### config.mk
export PLATFORM = ihp-sg13g2
export DESIGN_NAME = offnariscv_stage_buf
export DESIGN_NICKNAME = d
export VERILOG_FILES = /design/src/rtl/offnariscv_stage_buf.sv
export SDC_FILE = /design/constraint.sdc
export NUM_CORES = 1
export LEC_CHECK = 0
export BUFFER_PORTS_ARGS = -buffer_cell sg13g2_buf_2
export CAP_MARGIN = 20
export CORE_ASPECT_RATIO = 0.5
export CORE_UTILIZATION = 25
export CTS_BUF_LIST = sg13g2_buf_8
export DETAILED_ROUTE_END_ITERATION = 8
export SETUP_SLACK_MARGIN = 0.3
export SYNTH_ARGS = -nofsm -noshare
export SYNTH_HDL_FRONTEND = slang
export SYNTH_SLANG_ARGS = --single-unit
### constraint.sdc
create_clock -name clk -period 1.1 [get_ports clk]
set_input_delay 0.22 -clock clk [delete_from_list [all_inputs] [get_ports clk]]
set_output_delay 0.22 -clock clk [all_outputs]
set_load 0.02 [all_outputs]
### src/rtl/offnariscv_stage_buf.sv
// ---------------------------------------------------------------------------
// offnariscv_stage_buf
//
// Elastic FIFO slot placed between two pipeline stages. It carries the stage
// tdata struct as a flat DATA_WIDTH-bit vector. Handshakes use valid/ready in
// the style of AXI-Stream. A synchronous flush supports branch and trap
// redirects, and an occupancy count is exported.
//
// Parameters:
//   DATA_WIDTH  payload width (set to $bits of the stage tdata struct)
//   DEPTH       number of entries, a power of two in the range 2..16
//   CNT_WIDTH   occupancy width; derived from DEPTH and not overridable
//
// Ports:
//   clk       rising-edge clock
//   rst_n     asynchronous active-low reset
//   flush     synchronous flush; discards every entry and any push that cycle
//   s_tvalid  upstream payload valid
//   s_tready  buffer can accept (registered state only)
//   s_tdata   upstream payload
//   m_tvalid  head entry valid (registered state only)
//   m_tready  downstream accepts
//   m_tdata   head entry payload
//   count     current occupancy, 0..DEPTH
//
// Optional feature, enabled by defining OFFNARISCV_STAGE_BUF_STATS_EN:
//   stall_cycles  counts cycles where m_tvalid && !m_tready (saturating)
//   flush_drops   counts entries and incoming pushes discarded by flush
//                 (saturating)
// ---------------------------------------------------------------------------
module offnariscv_stage_buf #(
    parameter  int DATA_WIDTH = 32,
    parameter  int DEPTH      = 2,
    localparam int CNT_WIDTH  = $clog2(DEPTH) + 1
) (
    input  logic                  clk,
    input  logic                  rst_n,
    input  logic                  flush,
    input  logic                  s_tvalid,
    output logic                  s_tready,
    input  logic [DATA_WIDTH-1:0] s_tdata,
    output logic                  m_tvalid,
    input  logic                  m_tready,
    output logic [DATA_WIDTH-1:0] m_tdata,
    output logic [CNT_WIDTH-1:0]  count
`ifdef OFFNARISCV_STAGE_BUF_STATS_EN
    ,
    output logic [31:0]           stall_cycles,
    output logic [31:0]           flush_drops
`endif
);

    localparam int PTR_WIDTH = $clog2(DEPTH);
    localparam logic [CNT_WIDTH-1:0] FULL_CNT = CNT_WIDTH'(DEPTH);

    logic [PTR_WIDTH-1:0]  wptr_q, wptr_d;
    logic [PTR_WIDTH-1:0]  rptr_q, rptr_d;
    logic [CNT_WIDTH-1:0]  count_q, count_d;
    logic [DATA_WIDTH-1:0] mem_q [DEPTH];
    logic                  push;
    logic                  pop;

    // Both ready and valid come from count_q alone. This keeps m_tready from
    // reaching s_tready combinationally, so a full buffer only frees its
    // slot in the cycle after a pop.
    assign s_tready = (count_q != FULL_CNT);
    assign m_tvalid = (count_q != '0);
    assign count    = count_q;
    assign push     = s_tvalid && s_tready;
    assign pop      = m_tvalid && m_tready;

    // The storage is never reset. Masking the head while the buffer is empty
    // keeps unwritten (X) entries from reaching the next stage.
    assign m_tdata = m_tvalid ? mem_q[rptr_q] : '0;

    always_comb begin
        wptr_d  = wptr_q;
        rptr_d  = rptr_q;
        count_d = count_q;
        if (flush) begin
            // A pop in this cycle still completes downstream. The buffer
            // state is cleared regardless.
            wptr_d  = '0;
            rptr_d  = '0;
            count_d = '0;
        end else begin
            if (push) begin
                wptr_d = wptr_q + 1'b1;
            end
            if (pop) begin
                rptr_d = rptr_q + 1'b1;
            end
            if (push && !pop) begin
                count_d = count_q + 1'b1;
            end else if (pop && !push) begin
                count_d = count_q - 1'b1;
            end
        end
    end

    always_ff @(posedge clk or negedge rst_n) begin
        if (!rst_n) begin
            wptr_q  <= '0;
            rptr_q  <= '0;
            count_q <= '0;
        end else begin
            wptr_q  <= wptr_d;
            rptr_q  <= rptr_d;
            count_q <= count_d;
        end
    end

    // A push in a flush cycle is wrong-path data, so it is not stored.
    always_ff @(posedge clk) begin
        if (push && !flush) begin
            mem_q[wptr_q] <= s_tdata;
        end
    end

`ifdef OFFNARISCV_STAGE_BUF_STATS_EN
    logic [31:0] stall_q;
    logic [31:0] drops_q;
    logic [32:0] drops_sum;

    // The extra top bit catches overflow so the counter can saturate.
    assign drops_sum = {1'b0, drops_q} + 33'(count_q) + 33'(s_tvalid);

    always_ff @(posedge clk or negedge rst_n) begin
        if (!rst_n) begin
            stall_q <= '0;
            drops_q <= '0;
        end else begin
            if (m_tvalid && !m_tready && (stall_q != 32'hFFFF_FFFF)) begin
                stall_q <= stall_q + 32'd1;
            end
            if (flush) begin
                drops_q <= drops_sum[32] ? 32'hFFFF_FFFF : drops_sum[31:0];
            end
        end
    end

    assign stall_cycles = stall_q;
    assign flush_drops  = drops_q;
`endif

`ifndef SYNTHESIS
    if ((DEPTH < 2) || ((DEPTH & (DEPTH - 1)) != 0)) begin : g_bad_depth
        $error("offnariscv_stage_buf: DEPTH must be a power of two >= 2");
    end

    // Upstream may drop wrong-path data when a flush arrives. Outside a
    // flush, a stalled offer must be held steady.
    a_hold_offer: assert property (
        @(posedge clk) disable iff (!rst_n)
        (s_tvalid && !s_tready && !flush) |=> (flush || (s_tvalid && $stable(s_tdata)))
    );

    a_count_range: assert property (
        @(posedge clk) disable iff (!rst_n) (count_q <= FULL_CNT)
    );
`endif

endmodule

* Word level (Yosys, flattened, before mapping)
Memories as Yosys holds them, arrays and structs flattened.
Index checks and enable logic that the tools add are counted.
** Word-level totals
- Register bits :: 4
- Bits in latches :: 0
- RAM bits :: 64
- Bits in read-only memories :: 0
- Bits of input ports :: 37
- Output and inout bits :: 36
- Word-level logic and storage cells :: 31
- Memories kept :: 1
** Cells by class
- Add/subtract/negate cells :: 4
- Multipliers :: 0
- Divide/modulo/power cells :: 0
- $lt $le $gt $ge :: 0
- Equal/unequal tests :: 1
- Shifts and indexed selects :: 0
- Multiplexer cells :: 10
- Bitwise operators :: 0
- Reduce and logical (&&, ||, !) cells :: 12
** Memory list
- mem_q :: depth 2, width 32, rd ports 1, clocked after Yosys merged registers in 0, write ports 1, line 59 : logic [DATA_WIDTH-1:0] mem_q [DEPTH];
** Operators with widths (count)
- 32-bit 2-to-1 mux :: 1
- 1-bit 2-to-1 mux :: 6
- 2-bit 2-to-1 mux :: 3
- 2-bit nonzero test :: 3
- 1-bit logical AND :: 5
- 1-bit zero test :: 3
- 3-bit nonzero test :: 1
- 1-bit adder, second input constant :: 2
- 2-bit by 1-bit adder with 2-bit output, second input constant :: 1
- 2-bit inequality test, second input constant :: 1
- 2-bit by 1-bit subtractor with 2-bit output, second input constant :: 1

* Depth between registers and ports, before layout
Gate-level depths: netlist (run 1).
- Depth after elaboration :: 7
- Depth in mapped cells :: 6
- Depth with buffers taken out :: 4

* Least setup slack after synthesis (run 1)
No wires, ideal clock.
- Path kind :: reg-to-reg
- Start :: register count_q[1] (netlist: count[1])
- End :: memory mem_q[1][10]
- Library setup time :: 0.122 ns
- Arrival :: 1.011 ns
- Required time :: 0.978 ns
- Slack :: -0.032 ns
- Stages on the path, launching flop included :: 7
- Buffers on the path :: 2
- Period minus slack after synthesis :: 1.132 ns
- Cell sequence :: dfrbpq_1 nor2b_2 inv_1 nand4_1 buf_2 buf_8 mux2_1
** On the way
- Longest elaborated chain between the ends :: 5
** Ends and longest elaborated chain
- start, declared :: line 58 : logic [CNT_WIDTH-1:0] count_q, count_d;
- start signal, assigned :: line 109 : count_q <= count_d;
- 2-bit inequality test :: line 66 : assign s_tready = (count_q != FULL_CNT);
- named net s_tready :: line 40 : output logic s_tready,
- 1-bit logical AND :: line 69 : assign push = s_tvalid && s_tready;
- 1-bit logical AND :: line 115 : if (push && !flush) begin
- 1-bit 2-to-1 mux :: line 115
- 1-bit 2-to-1 mux (not written as such) :: line 116 : mem_q[wptr_q] <= s_tdata;
- end, declared :: line 59
The timed path passes the listed nets, and every way through them passes these cells.

* Final worst setup path (run 1)
- Start :: register rptr_q
- End :: output m_tdata[29]
** On the way
- Longest elaborated chain between the ends :: 2
** Ends and longest elaborated chain
- start, declared :: line 57 : logic [PTR_WIDTH-1:0] rptr_q, rptr_d;
- start signal, assigned :: line 108 : rptr_q <= rptr_d;
- memory read 2 x 32 bit
- 32-bit 2-to-1 mux :: line 74 : assign m_tdata = m_tvalid ? mem_q[rptr_q] : '0;
- end, declared :: line 44 : output logic [DATA_WIDTH-1:0] m_tdata,
Every way passes these cells.

==> results of run 1 <==
[kinds of logic after synthesis]
kind of cell / count (synthesis) / synth area share (%)
buf+inv: 21 / 4.26
flops: 68 / 57.6
other cells: 1 / 0.125
compound gates: 39 / 6.18
mux: 65 / 20.4
xor+xnor: 1 / 0.251
simple gates: 76 / 11.3
[per-stage QoR]
step | util, % | TNS (ns) | worst slack, ns | area (um^2) | hold WS, ns
floorplan | - | 0 | 0.0378 | 6350 | 0.273
global route | 39.3 | -6.45 | -0.157 | 8920 | 0.166
detailed placement | 31.8 | -0.613 | -0.123 | 7220 | 0.310
finish | 39.3 | -2.11 | -0.0853 | 8920 | 0.192
CTS | 37.8 | -1.20 | -0.0823 | 8580 | 0.176
global placement | 31.8 | 0 | 0.0474 | 7210 | 0.308
[per-layer routing]
layer	wire, um	part of all wire, %	global-route usage [%]	vias up
Metal5	0	0	0	-
Metal1	-	-	-	1323
Metal4	234	1.9	0	0
Metal2	7880	65	13.1	1060
Metal3	3960	33	5.85	45
[repair_timing]
item,CTS,global route
hold buffers,0,0
setup buffers,19,7
gates resized for setup,63,31
endpoints found under the setup margin,102,102
pin swaps,16,6
[layout make-up]
class	count	area [um^2]	area share, %
Clock inverter	12	65.3	0.732
Timing Repair Buffer	133	2280	25.5
Inverter	4	38.1	0.427
Tie cell	64	464	5.21
Sequential cell	68	3340	37.4
Multi-Input combinational cell	181	2340	26.2
Clock buffer	17	401	4.50
[how the worst min path moves through the flow]
| stage | endpoint | slack, ns |
|---|---|---|
| after floorplan | count[0] | 0.27 |
| after global placement | mem_q[1][11] | 0.31 |
| after detailed placement | mem_q[0][8] | 0.31 |
| after CTS | mem_q[0][24] | 0.18 |
| after global routing | mem_q[0][24] | 0.17 |
| final | mem_q[0][24] | 0.19 |
[critical path, stage by stage (launching register included)]
cell and delay, ns:
dfrbpq_2 0.21, buf_8 0.09, buf_16 0.08, buf_8 0.07, nand2b_1 0.09, a21oi_2 0.10, buf_8 0.10
[power by group through the flow]
stage          registers [mW]  logic (mW)  clock network (mW)
6_report                 4.28        1.40                1.86
5_1_grt                  4.33        1.51                2.01
4_1_cts                  4.28        1.29                1.89
3_5_place_dp             4.31        1.04                   0
3_3_place_gp             4.29        1.02                   0
2_1_floorplan            4.23       0.726                   0
[flip-flops by register name (all words and copies together), names as in the netlist]
register / flops
mem_q: 64
rptr_q: 1
count: 2
wptr_q: 1
[cell usage in the layout, fill, tap and decap left out, types with 3 or more instances in the layout]
cell type  instances
mux2_1            65
dfrbpq_1          65
tiehi             64
buf_8             58
buf_2             58
nand2b_1          34
nand2_1           31
a21oi_2           23
buf_1             15
a21oi_1           13
inv_1             13
buf_16            13
buf_4              6
dfrbpq_2           3
==> summary.txt, run 1 <==
Power and ir drop
  – Leak: 950 nW
  – Flop pwr share: 56.8%
  – Clk pwr share: 24.6%
  – Overall Power: 7.54 mW
  – Max VDD drop: 9330 uV
  – Combinational group share of total power: 18.6%
  – Psw: 1.44 mW
  – Sw frac: 19.2%
  – PD cells: 845 nW/um^2
  – Internal: 6.09 mW

Routing
  – DR vias: 2,428
  – Detail Route Antenna Nets: 0
  – Wirelength per Cell: 25.2 um
  – Vias/cell: 5.07
  – Iter 0 DRT Violations: 112
  – Routed WL: 12,100 um
  – DR DRC count: 0
  – DR pass1 iterations: 4

Floorplanning
  – Ports: 73
  – Site Rows: 28
  – Die Height: 143 um
  – Core ar.: 22,700 um^2
  – Die W: 250 um
  – Initial core utilization: 25.5%
  – Die ar.: 35,700 um^2
  – Tapcell Cnt: 0

Timing
  – Relative slew slack: 91.2%
  – Fin crit period: 1.19 ns
  – Count of pins over their slew limit: 0
  – Period utilization: 108%
  – Final setup viols: 62
  – Max-fanout violation count: 1
  – Fmax: 844 MHz
  – Final Skew: 0.00409 ns
  – Final Hold Fails: 0
  – RSZ-0062 raised after global routing: yes
  – Worst setup margin: -0.0853 ns
  – Worst slew pin tran: 0.220 ns

CTS
  – TritonCTS clock tree: done
  – # H-tree levels: 4
  – Clock root cell: buf_8
  – Clock slew at reported path FFs: 0.03 ns
  – Sink Count: 68
  – Max Buffers Root-to-Sink: 2
  – Clock insertion delay at the later pin of the skew report: 0.22 ns
  – CTS buffer count: 17

Outcome
  – Status: complete, but fails checks
  – Failing checks: max-fanout violations, negative setup slack

Synthesis
  – Top cells by count, synth: dfrbpq_1 (68), mux2_1 (65), a21oi_1 (36)
  – Primary FF master, synth: dfrbpq_1
  – Netlist Area Pre-Place: 5790 um^2
  – Top post-synthesis cells by area: dfrbpq_1 (58%), mux2_1 (20%), a21oi_1 (5.6%), nand2b_1 (5.3%), nand2_1 (4.0%)
  – Post-synthesis sequential area ratio: 57.6%
  – Area leader, netlist: dfrbpq_1
  – Cells after Synth: 271
  – Yosys cell types: 21
  – Area share of the leading cell type in the synthesized netlist: 57.6%
  – Top-count cell post-synth: dfrbpq_1
  – Syn. warnings: 1
  – Avg Cell Area, Syn: 21.4 um^2
  – Synth Register Bits: 68

Worst hold path
  – Hold Path Origin: s_tdata[24]
  – Hold crit path type: input port to flip-flop
  – Worst Hold Depth: 2

Global route
  – Vias in the first global route: 2,526
  – Total grt overflow: 0
  – Total Routing Usage GR: 4.51%
  – Global-route wire length before repair: 17,800 um
  – Initial antenna violation count: 0
  – Largest net degree at the start of global routing: 17

Critical path
  – Setup crit end: m_tdata[29]
  – Register-to-Register Path Depth: 7
  – Worst reg2reg path endpoint: mem_q[1][13]
  – CP arrival: 0.97 ns
  – Worst setup SP type: flip-flop
  – FF-to-FF Start: count[1]
  – Crit. Startpoint: rptr_q
  – CP Max Fanout: 8
  – Worst setup EP type: output port
  – Crit path kind: flip-flop to output port
  – Worst Path Required: 0.88 ns
  – FF-to-FF setup slack: -0.05 ns

Cells and area
  – Share of cells above drive strength 1: 35.1%
  – Diode count: 0
  – # fillers: 1,360
  – Layout area overhead: 54.1%
  – Nets: 506
  – Non-Filler Instances: 479

Flow run
  – Max-cap violation count: 0

Place
  – Total placed cells including tap cells: 424
  – Detailed placement HPWL: 8630 um
  – IO Port Bufs: 72
  – Global placer's final weighted congestion: 0.449
Note: power is estimated with default switching activity, not from simulation.
==> run 2: changes to the inputs <==
--- a/config.mk
+++ b/config.mk
@@ -9,7 +9,7 @@
 export CAP_MARGIN = 20
 export CORE_ASPECT_RATIO = 0.5
 export CORE_UTILIZATION = 25
-export CTS_BUF_LIST = sg13g2_buf_8
+export CTS_BUF_LIST = sg13g2_buf_16
 export DETAILED_ROUTE_END_ITERATION = 8
 export SETUP_SLACK_MARGIN = 0.3
 export SYNTH_ARGS = -nofsm -noshare
==> run 2 against run 1 <==
Against the previous run:
- the run still ends with max-fanout violations, negative setup slack unresolved
- cell count is 0.42% lower
- first-iteration DRC count increased by 26%
- critical path depth is the same
- fmax up 2.6%
- clock skew grew 0.0013 ns
- largest power group unchanged
==> summary.txt, run 2 (synthesis results as in run 1) <==
Floorplanning
  – Ports: 73
  – Core ar.: 22,700 um^2
  – Tapcell Cnt: 0
  – Initial core utilization: 25.5%
  – Die W: 250 um
  – Die Height: 143 um
  – Site Rows: 28
  – Die ar.: 35,700 um^2

Timing
  – Max-fanout violation count: 1
  – Period utilization: 105%
  – Count of pins over their slew limit: 0
  – Final setup TNS: -0.909 ns
  – Worst slew pin tran: 0.213 ns
  – RSZ-0062 raised after global routing: yes
  – Relative slew slack: 91.5%
  – Worst setup margin: -0.0556 ns
  – Final Skew: 0.00540 ns
  – Final Hold Fails: 0
  – Fin crit period: 1.16 ns
  – Final setup viols: 44
  – Fmax: 865 MHz

Routing
  – WL Metal3: 3950 um
  – Detail Route Metal4 WL: 144 um
  – Detail Route Antenna Nets: 0
  – Wirelength per Cell: 25.1 um
  – DR DRC count: 0
  – WL Metal2: 7890 um
  – DR vias: 2,428
  – DR top layer: Metal4
  – Iter 0 DRT Violations: 141
  – DR pass1 iterations: 4
  – Vias/cell: 5.09
  – Routed WL: 12,000 um

CTS
  – CTS buffer count: 17
  – CTS Hold Bufs: 0
  – # H-tree levels: 4
  – Max Buffers Root-to-Sink: 2
  – Sink Count: 68
  – TritonCTS clock tree: done
  – Clock insertion delay at the later pin of the skew report: 0.21 ns
  – Clock slew at reported path FFs: 0.02 ns
  – Clock root cell: buf_16

Critical path
  – Crit path kind: flip-flop to output port
  – FF-to-FF Start: count[1]
  – Crit-path max cell delay: 0.20 ns
  – Worst setup SP type: flip-flop
  – CP Max Fanout: 7
  – Crit-path most repeated cell: buf_8
  – CP max stage cell: dfrbpq_2
  – FF-to-FF setup slack: -0.04 ns
  – Worst reg2reg path endpoint: mem_q[1][10]
  – Worst setup EP type: output port
  – Worst Path Required: 0.88 ns
  – Critical-path cell list: buf_8 > buf_16 > buf_8 > nand2b_1 > a21oi_2 > buf_8
  – Crit. Startpoint: rptr_q
  – Register-to-Register Path Depth: 7
  – Setup crit end: m_tdata[29]
  – CP arrival: 0.94 ns

Power and ir drop
  – Max VDD drop: 8560 uV
  – Leak: 940 nW
  – Overall Power: 8.85 mW
  – PD cells: 949 nW/um^2

Worst hold path
  – Hold crit path type: input port to flip-flop

Place
  – Global placer's final weighted congestion: 0.449
  – IO Port Bufs: 72
  – Placed inst area: 7220 um^2
  – Place WS: -0.123 ns
  – Detailed placement HPWL: 8630 um

Cells and area
  – Design Area, Final: 9320 um^2
  – Most frequent cells in the layout: mux2_1 (65), dfrbpq_1 (65), tiehi (64), buf_2 (56), buf_8 (43)
  – Fin util: 41.1%
  – Share of cells above drive strength 1: 34.8%
  – Layout area overhead: 61.1%
  – Nets: 504
  – # fillers: 1,320
  – Diode count: 0
  – Largest register by flop count: mem_q
  – Max reg flops: 64

Global route
  – Vias in the first global route: 2,558
  – Total grt overflow: 0
  – Largest net degree at the start of global routing: 17
  – Total Routing Usage GR: 4.57%
  – Global-route wire length before repair: 18,200 um
  – Initial antenna violation count: 0

Outcome
  – Status: complete, but fails checks
  – Failing checks: max-fanout violations, negative setup slack

Flow run
  – Max-cap violation count: 0
-- run 2: changes by cell type in the layout (fill, tap and decap cells not counted), sizes merged --
cell	before	now
buf	150	148
-- run 2: worst max-delay path, delay by kind of cell, from the launching register on --
family | cells | cell delay (ns)
simple gates | 1 | 0.09
buf+inv | 4 | 0.34
flops | 1 | 0.20
compound gates | 1 | 0.10
-- run 2: where the power goes --
part           internal (mW)  total (mW)  switching [mW]
combinational          0.876        1.41           0.539
sequential              4.08        4.28           0.202
clock                   2.26        3.15           0.891
-- run 2: routing by layer --
metal	GRT usage [%]	up-vias
Metal1	-	1320
Metal2	13.6	1085
Metal3	5.68	23
Metal4	0	0
Metal5	0	-
-- run 2: worst min path at each step --
stage | startpoint | endpoint | slack (ns) | depth (start not counted)
floorplan | flush | count[0] | 0.27 | 1
global placement | mem_q[1][11] | mem_q[1][11] | 0.31 | 1
detailed placement | mem_q[0][8] | mem_q[0][8] | 0.31 | 1
CTS | s_tdata[28] | mem_q[0][28] | 0.19 | 2
global route | s_tdata[4] | mem_q[1][4] | 0.17 | 2
finish | s_tdata[28] | mem_q[0][28] | 0.21 | 2
-- run 2: area by class of cell --
| type | instances | area, um^2 | area share, % |
|---|---|---|---|
| inverter | 4 | 38.1 | 0.409 |
| tie | 64 | 464 | 4.98 |
| sequential | 68 | 3340 | 35.8 |
| clock buffer | 17 | 771 | 8.27 |
| timing repair buffer | 131 | 2320 | 24.9 |
| multi-input combinational | 181 | 2320 | 24.9 |
| clock inverter | 12 | 65.3 | 0.701 |
-- run 2: repair_timing --
item / in CTS / in global routing
gates resized for setup: 76 / 17
setup buffers: 18 / 6
endpoints found under the setup margin: 100 / 102
pin swaps: 17 / 6
-- run 2: through the flow --
step                instances  hold WS, ns
global placement          423        0.308
global route              477        0.169
detailed placement        424        0.310
CTS                       471        0.185
floorplan                 334        0.273
finish                    477        0.208
